### src/rtl/fir_coef_loader_if.sv
// fir_coef_loader_if
//   Bundles the host tap-word stream and the coefficient-store write port of
//   fir_coef_loader.
//
//   Stream (host -> loader):  s_valid, s_data[BITS], s_last;  s_ready back
//   Row write (loader -> store): wr_en, wr_addr[$clog2(ROWS)], wr_data[BITS*(ORDER+1)]
//   Status (loader -> host):  load_busy, load_done, short_row
//   Optional (FIR_COEF_LOADER_CHECKSUM_EN): checksum[BITS], loader -> host
//
//   Modports: master = host/testbench side, slave = loader side.
interface fir_coef_loader_if #(
   parameter int BITS  = 16,
   parameter int ORDER = 4,
   parameter int ROWS  = 16
);
   localparam int AW    = (ROWS > 1) ? $clog2(ROWS) : 1;
   localparam int ROW_W = BITS * (ORDER + 1);

   logic             s_valid;
   logic             s_ready;
   logic [BITS-1:0]  s_data;
   logic             s_last;
   logic             wr_en;
   logic [AW-1:0]    wr_addr;
   logic [ROW_W-1:0] wr_data;
   logic             load_busy;
   logic             load_done;
   logic             short_row;
`ifdef FIR_COEF_LOADER_CHECKSUM_EN
   logic [BITS-1:0]  checksum;

   modport master (
      output s_valid, s_data, s_last,
      input  s_ready, wr_en, wr_addr, wr_data, load_busy, load_done, short_row, checksum
   );
   modport slave (
      input  s_valid, s_data, s_last,
      output s_ready, wr_en, wr_addr, wr_data, load_busy, load_done, short_row, checksum
   );
`else
   modport master (
      output s_valid, s_data, s_last,
      input  s_ready, wr_en, wr_addr, wr_data, load_busy, load_done, short_row
   );
   modport slave (
      input  s_valid, s_data, s_last,
      output s_ready, wr_en, wr_addr, wr_data, load_busy, load_done, short_row
   );
`endif
endinterface

### src/rtl/fir_coef_loader.sv
// fir_coef_loader
//   Accepts a host stream of BITS-wide tap words (valid/ready), packs ORDER+1
//   taps per row and writes each full row into the coefficient store read by
//   the FIR controller. A row closes on tap ORDER or on s_last; taps missing
//   after an early s_last are written as zero and flagged with short_row.
//   A load ends on s_last or after row ROWS-1.
//
// Ports
//   dpu_clk  in   system clock, rising edge
//   rst_n    in   asynchronous active-low reset
//   bus      slave modport of fir_coef_loader_if:
//              s_valid/s_ready/s_data/s_last  host tap stream
//              wr_en/wr_addr/wr_data          one-cycle row write to the store
//              load_busy/load_done/short_row  load status
//
// Configuration
//   FIR_COEF_LOADER_CHECKSUM_EN  adds bus.checksum, mod-2^BITS sum of all
//                                accepted words of the current load.
module fir_coef_loader #(
   parameter int BITS  = 16,
   parameter int ORDER = 4,
   parameter int ROWS  = 16
) (
   input logic             dpu_clk,
   input logic             rst_n,
   fir_coef_loader_if.slave bus
);
   localparam int TAP_W = (ORDER > 0) ? $clog2(ORDER + 1) : 1;
   localparam int AW    = (ROWS > 1) ? $clog2(ROWS) : 1;
   localparam int ROW_W = BITS * (ORDER + 1);
   localparam logic [TAP_W-1:0] LAST_TAP = TAP_W'(ORDER);
   localparam logic [AW-1:0]    LAST_ROW = AW'(ROWS - 1);

   typedef enum logic [1:0] {IDLE, COLLECT, WRITE, DONE} state_t;

   state_t           state_q;
   logic [TAP_W-1:0] tap_q;
   logic [AW-1:0]    row_q;
   logic [ROW_W-1:0] pack_q;
   logic             last_q;
   logic             short_q;
   logic             ready_q;
   logic             wr_en_q;
   logic [AW-1:0]    wr_addr_q;
   logic [ROW_W-1:0] wr_data_q;
   logic             busy_q;
   logic             done_q;
   logic             short_row_q;

   logic             xfer;
   logic             row_end;
   logic [ROW_W-1:0] pack_d;

   // ready_q is only high in IDLE/COLLECT, so a transfer implies one of those states
   assign xfer    = bus.s_valid & ready_q;
   assign row_end = bus.s_last | (tap_q == LAST_TAP);

   // Tap 0 starts from an all-zero row so that slots after an early s_last are padding
   always_comb begin
      pack_d = (tap_q == '0) ? '0 : pack_q;
      for (int k = 0; k <= ORDER; k++) begin
         if (tap_q == TAP_W'(k)) pack_d[BITS*k +: BITS] = bus.s_data;
      end
   end

   always_ff @(posedge dpu_clk or negedge rst_n) begin
      if (!rst_n) begin
         state_q     <= IDLE;
         tap_q       <= '0;
         row_q       <= '0;
         pack_q      <= '0;
         last_q      <= 1'b0;
         short_q     <= 1'b0;
         ready_q     <= 1'b1;
         wr_en_q     <= 1'b0;
         wr_addr_q   <= '0;
         wr_data_q   <= '0;
         busy_q      <= 1'b0;
         done_q      <= 1'b0;
         short_row_q <= 1'b0;
      end else begin
         wr_en_q     <= 1'b0;
         done_q      <= 1'b0;
         short_row_q <= 1'b0;
         case (state_q)
            IDLE, COLLECT: begin
               if (xfer) begin
                  busy_q <= 1'b1;
                  pack_q <= pack_d;
                  if (row_end) begin
                     state_q   <= WRITE;
                     ready_q   <= 1'b0;
                     wr_en_q   <= 1'b1;
                     wr_addr_q <= row_q;
                     wr_data_q <= pack_d;
                     last_q    <= bus.s_last;
                     // s_last landing on the final tap is a normal end, not a short row
                     short_q   <= bus.s_last & (tap_q != LAST_TAP);
                     tap_q     <= '0;
                  end else begin
                     state_q <= COLLECT;
                     tap_q   <= tap_q + 1'b1;
                  end
               end
            end
            WRITE: begin
               if (last_q || (row_q == LAST_ROW)) begin
                  state_q     <= DONE;
                  done_q      <= 1'b1;
                  short_row_q <= short_q;
               end else begin
                  state_q <= COLLECT;
                  row_q   <= row_q + 1'b1;
                  ready_q <= 1'b1;
               end
            end
            DONE: begin
               state_q <= IDLE;
               busy_q  <= 1'b0;
               row_q   <= '0;
               tap_q   <= '0;
               last_q  <= 1'b0;
               short_q <= 1'b0;
               ready_q <= 1'b1;
            end
            default: state_q <= IDLE;
         endcase
      end
   end

`ifdef FIR_COEF_LOADER_CHECKSUM_EN
   logic [BITS-1:0] cksum_q;

   // First transfer of a load (taken in IDLE) restarts the sum
   always_ff @(posedge dpu_clk or negedge rst_n) begin
      if (!rst_n) begin
         cksum_q <= '0;
      end else if (xfer) begin
         cksum_q <= (state_q == IDLE) ? bus.s_data : cksum_q + bus.s_data;
      end
   end

   assign bus.checksum = cksum_q;
`endif

   assign bus.s_ready   = ready_q;
   assign bus.wr_en     = wr_en_q;
   assign bus.wr_addr   = wr_addr_q;
   assign bus.wr_data   = wr_data_q;
   assign bus.load_busy = busy_q;
   assign bus.load_done = done_q;
   assign bus.short_row = short_row_q;
endmodule

### src/flat_wrapper.sv
// flat-port wrapper written by rule: the top's interface ports become plain ports
module fir_coef_loader_flat 
#(
   parameter int BITS  = 16,
   parameter int ORDER = 4,
   parameter int ROWS  = 16
)
  (dpu_clk, rst_n, bus_s_valid, bus_s_data, bus_s_last, bus_s_ready, bus_wr_en, bus_wr_addr, bus_wr_data, bus_load_busy, bus_load_done, bus_short_row);
  fir_coef_loader_if #(.BITS(BITS), .ORDER(ORDER), .ROWS(ROWS)) bus_i ();
  input logic dpu_clk;
  input logic rst_n;
  input wire logic [$bits(bus_i.s_valid)-1:0] bus_s_valid;
  input wire logic [$bits(bus_i.s_data)-1:0] bus_s_data;
  input wire logic [$bits(bus_i.s_last)-1:0] bus_s_last;
  output wire logic [$bits(bus_i.s_ready)-1:0] bus_s_ready;
  output wire logic [$bits(bus_i.wr_en)-1:0] bus_wr_en;
  output wire logic [$bits(bus_i.wr_addr)-1:0] bus_wr_addr;
  output wire logic [$bits(bus_i.wr_data)-1:0] bus_wr_data;
  output wire logic [$bits(bus_i.load_busy)-1:0] bus_load_busy;
  output wire logic [$bits(bus_i.load_done)-1:0] bus_load_done;
  output wire logic [$bits(bus_i.short_row)-1:0] bus_short_row;
  assign bus_i.s_valid = bus_s_valid;
  assign bus_i.s_data = bus_s_data;
  assign bus_i.s_last = bus_s_last;
  assign bus_s_ready = bus_i.s_ready;
  assign bus_wr_en = bus_i.wr_en;
  assign bus_wr_addr = bus_i.wr_addr;
  assign bus_wr_data = bus_i.wr_data;
  assign bus_load_busy = bus_i.load_busy;
  assign bus_load_done = bus_i.load_done;
  assign bus_short_row = bus_i.short_row;
  fir_coef_loader #(.BITS(BITS), .ORDER(ORDER), .ROWS(ROWS)) u_core (.dpu_clk(dpu_clk), .rst_n(rst_n), .bus(bus_i));
endmodule
### config.mk
export PLATFORM = asap7
export DESIGN_NAME = fir_coef_loader_flat
export DESIGN_NICKNAME = d
export VERILOG_FILES = /design/src/rtl/fir_coef_loader_if.sv /design/src/rtl/fir_coef_loader.sv /design/src/flat_wrapper.sv
export SDC_FILE = /design/constraint.sdc
export NUM_CORES = 1
export LEC_CHECK = 0
export ABC_AREA = 1
export BUFFER_PORTS_ARGS = -buffer_cell BUFx2_ASAP7_75t_R
export CAP_MARGIN = 40
export CORE_MARGIN = 0.5
export CORE_UTILIZATION = 52
export CORNER = BC
export DETAILED_ROUTE_END_ITERATION = 8
export GPL_ROUTABILITY_DRIVEN = 0
export HOLD_SLACK_MARGIN = 2.0
export PLACE_DENSITY_LB_ADDON = 0.2
export RECOVER_POWER = 50
export SLEW_MARGIN = 10
export SYNTH_ARGS = -nofsm -noshare
export SYNTH_HDL_FRONTEND = slang
export SYNTH_SLANG_ARGS = --single-unit
export TNS_END_PERCENT = 10
### constraint.sdc
# times in ps, capacitances in fF
create_clock -name dpu_clk -period 200 [get_ports dpu_clk]
set_input_delay 20 -clock dpu_clk [delete_from_list [all_inputs] [get_ports dpu_clk]]
set_output_delay 20 -clock dpu_clk [all_outputs]
set_load 10 [all_outputs]
==> Yosys cells after proc, flatten, opt, wreduce, memory -nomap -nowiden <==
Index checks and enable logic that the tools add are counted.
{ "word_totals": {"regBits": 180, "in_bits": 20, "output_inout_bits": 89} }
{ "op_classes": {"addsub": 2, "eq_ne": 12, "muxes": 34, "n_bitwise": 3, "n_reduce_logical": 12} }
{ "ops": {"columns": ["cell", "count"], "rows": [
  ["$mux W16", 5],
  ["$mux W80", 1],
  ["$mux W1", 15],
  ["$reduce_and A3 Y1", 3],
  ["$pmux W4 S2", 1],
  ["$eq A3 B2 Y1 const B", 2],
  ["$mux W2", 3],
  ["$mux W3", 2],
  ["$pmux W1 S2", 3],
  ["$pmux W2 S3", 1],
  ["$pmux W3 S2", 1],
  ["$reduce_and A2 Y1", 3],
  ["$add A4 B1 Y4 const B", 1],
  ["$eq A2 B2 Y1 const B", 2],
  ["$eq A4 B4 Y1 const B", 1],
  ["$mux W4", 1],
  ["$ne A2 B1 Y1 const B", 2],
  ["$reduce_bool A2 Y1", 2],
  ["$add A3 B1 Y3 const B", 1],
  ["$eq A3 B1 Y1 const B", 1],
  ["$eq A3 B3 Y1 const B", 1],
  ["$logic_not A3 Y1", 1],
  ["$ne A3 B3 Y1 const B", 1],
  ["$pmux W1 S3", 1],
  ["other kinds (7)", 8]
]} }

==> Longest topological paths before layout <==
Gate-level depths: netlist of run 1.
{ "depth": {"word_depth": 5, "depth_mapped": 8, "ltp_nobuf": 6} }

==> Least setup slack after synthesis of run 1 <==
Ideal clock, no wire load.
{ "synth_timing": {"path_type": "register to register", "from": "register u_core.ready_q, in the netlist u_core.bus.s_ready", "to": "register u_core.pack_q[25]", "t_arrival_ps": 197.8, "setup_slack_ps": -13.2, "path_stages_with_launch": 8, "path_buffers": 2, "synth_period_minus_slack_ps": 213.2, "cell_sequence": "DFFASRHQNx1 INVx1 AND2x2 NAND2x1 BUFx2 BUFx2 NAND2x1 OAI21x1"} }
{ "synth_via": {"elab_chain_len": 2} }
{ "synth_lines": {"columns": ["element", "line", "rtl"], "rows": [
  ["from (decl)", "fir_coef_loader.sv:42", "logic ready_q;"],
  ["from (signal assigned)", "fir_coef_loader.sv:74", "ready_q <= 1'b1;"],
  ["from (signal assigned)", "fir_coef_loader.sv:92", "ready_q <= 1'b0;"],
  ["from (signal assigned)", "fir_coef_loader.sv:114", "ready_q <= 1'b1;"],
  ["$and A1 B1 Y1", "fir_coef_loader.sv:55", "assign xfer = bus.s_valid & ready_q;"],
  ["$reduce_and A2 Y1 (no source line)", null, null],
  ["to (signal assigned)", "fir_coef_loader.sv:89", "pack_q <= pack_d;"],
  ["to (decl)", "fir_coef_loader.sv:39", "logic [ROW_W-1:0] pack_q;"]
]} }
No other way between the ends.
A chain may end at the register's enable or synchronous reset.

==> Final worst setup path of run 1 <==
{ "layout_timing": {"from": "register u_core.tap_q[0]", "to": "register u_core.wr_data_q[58], in the netlist u_core.bus.wr_data[58]"} }
{ "layout_via": {"elab_chain_len": 3, "word_cells_on_any_way": 7, "classes_between": "2 x eq/ne; 2 x mux; 1 x bitwise; 2 x reduce/logical"} }
{ "layout_lines": {"columns": ["element", "line", "rtl"], "rows": [
  ["from (decl)", "fir_coef_loader.sv:37", "logic [TAP_W-1:0] tap_q;"],
  ["from (signal assigned)", "fir_coef_loader.sv:102", "tap_q <= tap_q + 1'b1;"],
  ["$eq A3 B3 Y1 or $logic_not A3 Y1 (tied branches)", "fir_coef_loader.sv:56, fir_coef_loader.sv:60", null],
  ["$or A1 B1 Y1 or $mux W80 (tied branches)", "fir_coef_loader.sv:56, fir_coef_loader.sv:60", null],
  ["$reduce_and A3 Y1 (no source line) or $mux W16 (tied branches)", null, null],
  ["to (signal assigned)", "fir_coef_loader.sv:95", "wr_data_q <= pack_d;"],
  ["to (decl)", "fir_coef_loader.sv:45", "logic [ROW_W-1:0] wr_data_q;"]
]} }
Several ways; a longest one is shown, not always the timed one.

==> impl_metrics.py, run 1 <==
metrics = {
    "synthesis": {
        "yosysWarnings": 1,
        "synthArstFlopShare": 1.00,
        "mappedNetlistArea_um2": 134,
        "synthCells": 915,
        "synth.distinct_cells": 22,
        "ys_seq_area_frac": 0.509,
        "synth_flop_cell": "DFFASRHQNx1",
        "postSynthAreaPerCell_um2": 0.147,
        "ys_ff_latch": 180,
    },
    "timing": {
        "relSlewSlack": 0.642,
        "fin_skew_ps": 3.44,
        "rsz0062_at_grt": "no",
        "period_minus_slack_ps": 194,
        "fin_crit_sh": 0.969,
        "finalSetupViolations": 0,
        "finalSetupTns_ps": 0,
        "hold_violations": 0,
        "whs_ps": 2.33,
        "drv_slew": 0,
        "fmax_mhz": 5160,
        "worstMarginPinSlew_ps": 115,
    },
    "floorplanning": {
        "io_pins": 109,
        "design.core.area_um2": 255,
        "chipWidth_um": 17.1,
        "initial_core_util": 0.526,
        "rows": 59,
        "dieArea_um2": 291,
        "fp.dieH_um": 17.1,
    },
    "final_layout": {
        "final_core_util": 0.638,
        "num-fill-cells": 1402,
        "drive_gt1_frac": 0.218,
        "nets": 1267,
        "n_antenna_cell": 0,
        "areaGrowthSynthToFinish_pct": 21.2,
    },
    "clock_tree": {
        "clk_pin_slew_ps": 14,
        "clk_latency_ps": 63,
        "numCtsBuffers": 17,
        "root_buffer": "BUFx4",
        "h-tree-depth": 4,
        "clk_path_buf_depth": 2,
        "cts_tree": "built",
        "cts_resized": 0,
        "cts_sinks": 180,
    },
    "hold_path": {
        "whs_path_depth": 5,
        "hp-class": "in2reg",
    },
    "place": {
        "dp_hpwl_um": 1800,
        "port_buffers": 108,
    },
    "global_routing": {
        "grt_max_degree": 46,
        "grt_pass1_vias": 8040,
        "grt_overflow_total": 0,
        "grtUsageTotal": 0.119,
        "grt_pass1_wl_um": 4260,
    },
    "routing": {
        "drt-initial-drc-count": 218,
        "avgRoutedWirePerCell_um": 1.98,
        "wirelength_um": 2720,
        "ant_nets": 0,
        "vias_per_cell": 6.59,
        "first_pass_iters": 5,
        "vias": 9076,
        "drc": 0,
    },
    "worst_setup_path": {
        "worstSetupPathType": "reg2reg",
        "cp_max_fo": 18,
        "critPathRequiredTime_ps": 248,
        "arrival_ps": 241,
        "cpPeakStageDelay_ps": 54,
        "worst-r2r-cell-count": 7,
        "crit_buf_inv": 3,
        "slowest_stage": "DFFASRHQNx1",
        "end_kind": "register",
        "cp_num_cells": 7,
        "crit_chain": "NAND2x2 -> BUFx6f -> INVx1 -> OAI21x1 -> BUFx6f -> AOI21x1 -> OAI21x1",
        "critPathLaunchType": "register",
        "path_delay_family": "buffers and inverters",
    },
    "power_and_ir_drop": {
        "power.total_mw": 7.70,
        "ir_drop_mv": 16.0,
        "p_leak_nw": 78.7,
        "cellPowerDensity_nw_per_um2": 47400,
    },
    "flow_run": {
        "drv_cap": 0,
    },
    "status": {
        "status": "finished clean",
    },
}
-- timing repair --
item | CTS | global route
setup buffers | 2 | 0
hold buffers | 46 | 2
hold endpoints to repair | 171 | 3
endpoints found under the setup margin | 23 | 0
-- worst paths after layout --
kind | startpoint | to | slack (ps)
worst min register to register | u_core.short_q | u_core.short_q | 40
max in group asynchronous | rst_n | u_core.bus.s_ready | 118
worst min-delay path | bus_s_data[15] | u_core.pack_q[63] | 2
min in group asynchronous | rst_n | u_core.pack_q[8] | 15
worst max-delay path | u_core.tap_q[0] | u_core.bus.wr_data[58] | 6
worst max register to register | u_core.tap_q[0] | u_core.bus.wr_data[58] | 6
-- cell usage after synthesis, drive strengths merged, types with 2 or more instances --
cell type  count  area, µm²
XOR2           3      0.481
NAND3          3      0.481
NAND2        163       14.5
AND3          17       1.49
OA21          17       1.74
AOI21         41       4.78
DFFASRHQN    180       68.2
AOI22         48       7.00
AND2          11      0.962
AO22           2      0.262
BUF           71       5.44
NOR2          24       2.10
OAI21        151       17.6
INV          168       7.35
AO21          12       1.05
-- state kept, by name, indices dropped and copies added, names as in the netlist --
signal and flops:
u_core.bus.load_busy 1, u_core.bus.load_done 1, u_core.bus.s_ready 1, u_core.bus.short_row 1, u_core.bus.wr_addr 4, u_core.bus.wr_data 80
u_core.bus.wr_en 1, u_core.last_q 1, u_core.pack_q 80, u_core.row_q 4, u_core.short_q 1, u_core.state_q 2
u_core.tap_q 3
-- final cells by class --
| cell class | instances | area [µm²] | area share |
|---|---|---|---|
| multi-input cells | 495 | 53.0 | 0.326 |
| tie cells | 180 | 7.87 | 0.0485 |
| well taps | 118 | 3.44 | 0.0212 |
| flip-flops and latches | 180 | 68.2 | 0.420 |
| clock inverters | 10 | 0.889 | 0.00547 |
| repair buffers | 205 | 17.6 | 0.108 |
| clock buffers | 22 | 4.04 | 0.0249 |
| inverters | 168 | 7.36 | 0.0453 |
-- power by group --
group | total (mW) | internal (mW) | switching [mW]
Sequential | 2.22 | 2.01 | 0.216
Clock | 1.12 | 0.582 | 0.534
Combinational | 4.36 | 1.31 | 3.05
-- metrics by stage --
stage	instance area [µm²]	setup slack, ps	std cells
after floorplan	142	-3.98	1094
after global placement	154	1.30	1296
after detailed placement	154	-0.0993	1296
after CTS	163	9.52	1376
after global routing	162	1.68	1378
final	162	6.27	1378
-- metal layers --
layer	track usage	vias up	wire, µm
M2	0.302	5108	989
M3	0.239	540	1400
M1	-	3346	-
M6	0	0	0
M5	0.0220	0	53
M4	0.0221	82	278
M7	0	-	0
-- worst register-to-register path, stage delays in order, from the launching register on --
cell	delay, ps
DFFASRHQNx1	54
NAND2x2	18
BUFx6f	24
INVx1	17
OAI21x1	13
BUFx6f	22
AOI21x1	21
OAI21x1	11
-- kinds of logic after synthesis --
kind of cell | count (synthesis) | share of synthesized area
other cells | 1 | 0.000326
simple gates | 219 | 0.147
flops | 180 | 0.509
compound gates | 273 | 0.245
xor+xnor | 3 | 0.00359
buf+inv | 239 | 0.0954
-- cells in the final DEF (no fill, tap or decap), types with 2 or more instances in the layout --
| cell type | netlist | layout |
|---|---|---|
| DFFASRHQNx1 | 180 | 180 |
| TIEHIx1 | 1 | 180 |
| INVx1 | 168 | 167 |
| BUFx2 | 57 | 165 |
| NAND2x1 | 159 | 158 |
| OAI21x1 | 151 | 151 |
| AOI22x1 | 48 | 48 |
| AOI21x1 | 41 | 41 |
| NOR2x1 | 24 | 24 |
| BUFx6f | 1 | 23 |
| AND3x1 | 17 | 17 |
| OA21x2 | 17 | 17 |
| BUFx3 | 13 | 17 |
| BUFx10 | 0 | 16 |
| AO21x1 | 12 | 12 |
| AND2x2 | 11 | 11 |
| NAND2x2 | 4 | 5 |
| INVx5 | 0 | 4 |
| NAND3x1 | 3 | 3 |
| XOR2x2 | 3 | 3 |
| INVx4 | 0 | 3 |
| BUFx8 | 0 | 3 |
| INVx3 | 0 | 3 |
| AO22x1 | 2 | 2 |
| BUFx24 | 0 | 2 |
(Power assumes the default switching activity.)
==> run 2, diff against run 1 <==
--- a/config.mk
+++ b/config.mk
@@ -8,8 +8,10 @@
 export ABC_AREA = 1
 export BUFFER_PORTS_ARGS = -buffer_cell BUFx2_ASAP7_75t_R
 export CAP_MARGIN = 40
+export CELL_PAD_IN_SITES_DETAIL_PLACEMENT = 1
+export CELL_PAD_IN_SITES_GLOBAL_PLACEMENT = 2
 export CORE_MARGIN = 0.5
-export CORE_UTILIZATION = 52
+export CORE_UTILIZATION = 37
 export CORNER = BC
 export DETAILED_ROUTE_END_ITERATION = 8
 export GPL_ROUTABILITY_DRIVEN = 0
==> constraint.sdc (replaced) <==
# times in ps, capacitances in fF
create_clock -name dpu_clk -period 160 [get_ports dpu_clk]
set_input_delay 16 -clock dpu_clk [delete_from_list [all_inputs] [get_ports dpu_clk]]
set_output_delay 16 -clock dpu_clk [all_outputs]
set_load 10 [all_outputs]
==> impl_metrics.py, run 2 (synthesis results as in run 1) <==
metrics = {
    "final_layout": {
        "layout_common_cells": "DFFASRHQNx1 (180), TIEHIx1 (180), OAI21x1 (151)",
        "final_area_um2": 178,
        "drive_gt1_frac": 0.290,
        "final_core_util": 0.496,
        "num-fill-cells": 2323,
        "areaGrowthSynthToFinish_pct": 32.5,
        "multiInputGateArea_um2": 54.0,
        "seqCellArea_um2": 68.2,
        "nets": 1320,
        "n_antenna_cell": 0,
    },
    "worst_setup_path": {
        "cp_max_fo": 9,
        "worstSetupPathType": "reg2reg",
        "end_kind": "register",
        "critPathLaunchType": "register",
        "critPathRequiredTime_ps": 208,
        "arrival_ps": 223,
    },
    "floorplanning": {
        "design.core.area_um2": 358,
        "rows": 70,
        "dieArea_um2": 401,
        "io_pins": 109,
        "chipWidth_um": 20.0,
        "initial_core_util": 0.374,
        "fp.dieH_um": 20.0,
    },
    "clock_tree": {
        "h-tree-depth": 4,
        "root_buffer": "BUFx4",
        "clk_path_buf_depth": 2,
        "clk_pin_slew_ps": 15,
        "numCtsBuffers": 17,
        "cts_tree": "built",
        "clk_latency_ps": 64,
        "cts_sinks": 180,
    },
    "global_routing": {
        "grt-busiest-layer": "M2",
        "grtUsageTotal": 0.101,
        "use_m3": 0.207,
        "m2_usage": 0.242,
        "m4_usage": 0.0208,
        "grt_pass1_vias": 8791,
        "grt_pass1_wl_um": 4980,
        "grt_overflow_total": 0,
        "grt_max_degree": 54,
    },
    "routing": {
        "avgRoutedWirePerCell_um": 2.25,
        "vias": 9546,
        "first_pass_iters": 2,
        "ant_nets": 0,
        "wirelength_um": 3270,
        "drt-initial-drc-count": 147,
        "vias_per_cell": 6.57,
        "drc": 0,
    },
    "timing": {
        "relSlewSlack": 0.326,
        "fin_skew_ps": 4.03,
        "setup_slack_ps": -14.7,
        "finalSetupTns_ps": -1467,
        "finalSetupViolations": 169,
        "hold_violations": 0,
        "fin_crit_sh": 1.09,
        "worstMarginPinSlew_ps": 216,
        "period_minus_slack_ps": 175,
        "rsz0062_at_grt": "yes",
        "fmax_mhz": 5720,
        "whs_ps": 10.3,
        "drv_slew": 0,
    },
    "status": {
        "status": "finished, violations left",
        "violations": "setup timing",
    },
    "place": {
        "port_buffers": 108,
        "dpl_cell_area_um2": 158,
        "dp_hpwl_um": 2120,
        "pre_cts_ws_ps": -11.7,
    },
    "hold_path": {
        "hp-class": "in2reg",
    },
    "power_and_ir_drop": {
        "cellPowerDensity_nw_per_um2": 60400,
        "ir_drop_mv": 12.7,
        "p_leak_nw": 99.1,
    },
    "flow_run": {
        "drv_cap": 0,
    },
}
## run 2: cell types whose count changed in the layout (fill, tap and decap cells not counted), moves of 3 or more
cell	before	now
BUFx6f	23	105
BUFx12	0	3
NAND2x1	158	148
NOR2x2	0	5
BUFx4f	0	15
INVx5	4	1
BUFx3	17	39
NAND2x2	5	15
BUFx12f	0	14
BUFx2	165	88
INVx2	1	38
NOR2x1	24	19
INVx1	167	129
## run 2: worst paths after layout
kind,slack (ps),startpoint,depth (start not counted),end
worst max-delay path,-15,u_core.bus.s_ready,8,u_core.pack_q[33]
worst min-delay path,10,bus_s_data[1],6,u_core.pack_q[1]
worst max register to register,-15,u_core.bus.s_ready,8,u_core.pack_q[33]
worst min register to register,39,u_core.short_q,1,u_core.short_q
max in group asynchronous,57,rst_n,5,u_core.bus.wr_data[75]
min in group asynchronous,15,rst_n,5,u_core.tap_q[1]
## run 2: layout make-up
type	instances	area share
Tie cell	180	0.0443
Clock inverter	6	0.00287
Clock buffer	25	0.0255
Inverter	168	0.0447
Sequential cell	180	0.384
Multi-Input combinational cell	495	0.304
Timing Repair Buffer	258	0.172
Tap cell	140	0.0230
## run 2: where the power goes
group	total (mW)	internal, mW	switching, mW
Clock	1.44	0.797	0.645
Combinational	6.48	2.40	4.07
Sequential	2.81	2.51	0.297
Total	10.7	5.71	5.02
## run 2: through the flow
| stage | cells | power [mW] |
|---|---|---|
| 2_1_floorplan | 1094 | 7.39 |
| 3_3_place_gp | 1353 | 8.41 |
| 3_5_place_dp | 1353 | 8.45 |
| 4_1_cts | 1449 | 10.2 |
| 5_1_grt | 1452 | 11.1 |
| 6_report | 1452 | 10.7 |
## run 2: critical path: stages, from the launching register on
cell and delay (ps):
DFFASRHQNx1 45, INVx3 7, BUFx6f 14, AND2x4 15
NAND2x2 14, BUFx6f 20, BUFx6f 21, NAND2x1 10
OAI21x1 7
## run 2: repair_timing
item | in CTS | in global routing
setup buffers | 6 | 0
hold buffers | 56 | 0
setup endpoints to repair | 256 | 257
endpoints found under the hold margin | 280 | 0
gates cloned | 3 | 3
resized for setup | 88 | 255
pin swaps | 3 | 20
## run 2: per-layer routing
metal	part of all wire	wire length (µm)
M7	0	0
M6	0	0
M5	0.020	66
M4	0.068	222
M3	0.51	1680
M2	0.40	1300
==> run 3, diff against run 2 <==
--- a/config.mk
+++ b/config.mk
@@ -15,7 +15,7 @@
 export CORNER = BC
 export DETAILED_ROUTE_END_ITERATION = 8
 export GPL_ROUTABILITY_DRIVEN = 0
-export HOLD_SLACK_MARGIN = 2.0
+export HOLD_SLACK_MARGIN = 15.0
 export PLACE_DENSITY_LB_ADDON = 0.2
 export RECOVER_POWER = 50
 export SLEW_MARGIN = 10
==> impl_metrics.py, run 3 (synthesis results as in run 1) <==
metrics = {
    "clock_tree": {
        "numCtsBuffers": 17,
        "cts_tree": "built",
        "clk_latency_ps": 64,
        "cts_sinks": 180,
        "h-tree-depth": 4,
        "clk_pin_slew_ps": 14,
        "root_buffer": "BUFx4",
        "clk_path_buf_depth": 2,
    },
    "routing": {
        "vias_per_cell": 6.45,
        "vias": 9442,
        "drt-initial-drc-count": 121,
        "ant_nets": 0,
        "wirelength_um": 3100,
        "first_pass_iters": 2,
        "avgRoutedWirePerCell_um": 2.12,
        "drc": 0,
    },
    "worst_setup_path": {
        "end_kind": "register",
        "timing.rr.end": "u_core.bus.wr_data[18]",
        "worst-r2r-cell-count": 7,
        "r2r-start": "u_core.tap_q[0]",
        "critPathLaunchType": "register",
        "reg2reg_slack_ps": -15,
        "cp_max_fo": 13,
        "arrival_ps": 223,
        "worstSetupPathType": "reg2reg",
        "critPathRequiredTime_ps": 209,
    },
    "global_routing": {
        "grt-busiest-layer": "M2",
        "grt_pass1_vias": 8841,
        "m4_usage": 0.0192,
        "grtUsageTotal": 0.0965,
        "m2_usage": 0.230,
        "grt_pass1_wl_um": 4820,
        "use_m3": 0.198,
        "grt_max_degree": 54,
        "grt_overflow_total": 0,
    },
    "floorplanning": {
        "fp.dieH_um": 20.0,
        "rows": 70,
        "design.core.area_um2": 358,
        "io_pins": 109,
        "initial_core_util": 0.374,
        "chipWidth_um": 20.0,
        "dieArea_um2": 401,
    },
    "place": {
        "pre_cts_ws_ps": -11.7,
        "placedCellCount": 1353,
        "port_buffers": 108,
        "dp_hpwl_um": 2120,
    },
    "power_and_ir_drop": {
        "p_leak_nw": 100,
        "power.total_mw": 10.7,
        "ir_drop_mv": 12.6,
        "cellPowerDensity_nw_per_um2": 59900,
    },
    "timing": {
        "rsz0062_at_grt": "yes",
        "setup_slack_ps": -14.9,
        "period_minus_slack_ps": 175,
        "relSlewSlack": 0.649,
        "hold_violations": 0,
        "drv_slew": 0,
        "fin_crit_sh": 1.09,
        "fmax_mhz": 5720,
        "finalSetupViolations": 171,
        "fin_skew_ps": 3.99,
        "worstMarginPinSlew_ps": 112,
    },
    "final_layout": {
        "nets": 1332,
        "fin_cells": 1464,
        "drive_gt1_frac": 0.298,
        "layout_common_cells": "DFFASRHQNx1 (180), TIEHIx1 (180), OAI21x1 (151)",
        "n_antenna_cell": 0,
        "areaGrowthSynthToFinish_pct": 33.5,
    },
    "hold_path": {
        "whs_path_depth": 6,
        "whs_endpoint": "u_core.bus.wr_data[29]",
        "hp-class": "in2reg",
        "min_from": "bus_s_data[13]",
    },
    "status": {
        "violations": "setup timing",
        "status": "finished, violations left",
    },
    "flow_run": {
        "drv_cap": 0,
    },
}
[run 3: changes by cell type in the layout (fill, tap and decap cells not counted), sizes merged]
cell and change:
BUF +12
[run 3: worst max-delay path by stage]
stage | from | end | slack [ps] | cells after the start
2_1_floorplan | u_core.tap_q[0] | u_core.bus.wr_data[0] | -34 | 7
3_3_place_gp | u_core.bus.s_ready | u_core.pack_q[1] | -10 | 7
3_5_place_dp | u_core.bus.s_ready | u_core.pack_q[5] | -12 | 7
4_1_cts | u_core.tap_q[1] | u_core.bus.wr_data[57] | -10 | 7
5_1_grt | u_core.tap_q[0] | u_core.bus.wr_data[18] | -20 | 7
6_report | u_core.tap_q[0] | u_core.bus.wr_data[18] | -15 | 7
[run 3: timing repair]
item                                    4_1_cts  5_1_grt
endpoints found under the setup margin      256      257
pin swaps                                     3       20
gates cloned                                  3        3
endpoints found under the hold margin       349        0
setup buffers                                 6        0
hold buffers                                 68        0
resized for setup                            88      257
[run 3: per-stage QoR]
step / area [µm²] / hold WS, ps / util / TNS, ps
2_1_floorplan: 143 / -9.79 / - / -4531
3_3_place_gp: 158 / 26.0 / 0.442 / -868
3_5_place_dp: 158 / 26.1 / 0.442 / -1018
4_1_cts: 172 / 15.0 / 0.479 / -1252
5_1_grt: 179 / 16.4 / 0.500 / -2271
6_report: 179 / 17.3 / 0.500 / -1419
[run 3: final cells by class]
class	instances	area, µm²
repair buffers	270	31.8
multi-input cells	495	54.0
well taps	140	4.08
flip-flops and latches	180	68.2
tie cells	180	7.87
clock buffers	25	4.53
fillers	2324	179
clock inverters	6	0.510
inverters	168	7.96
[run 3: where the power goes]
group          switching [mW]  leakage [nW]  total (mW)  internal, mW
clock                   0.641          4.59        1.44         0.797
sequential              0.299          19.2        2.81          2.51
combinational            4.06          76.3        6.47          2.41
[run 3: per-layer routing]
layer / vias up / routed length (µm)
M1: 3476 / -
M2: 5518 / 1230
M3: 363 / 1600
M4: 85 / 213
M5: 0 / 67
M6: 0 / 0
M7: - / 0
[run 3: critical path: stages, from the launching register on]
cell	delay [ps]
DFFASRHQNx1	49
NAND2x2	15
OAI21x1	13
NAND2x2	13
BUFx10	21
BUFx12f	20
NAND2x1	9
OAI21x1	7
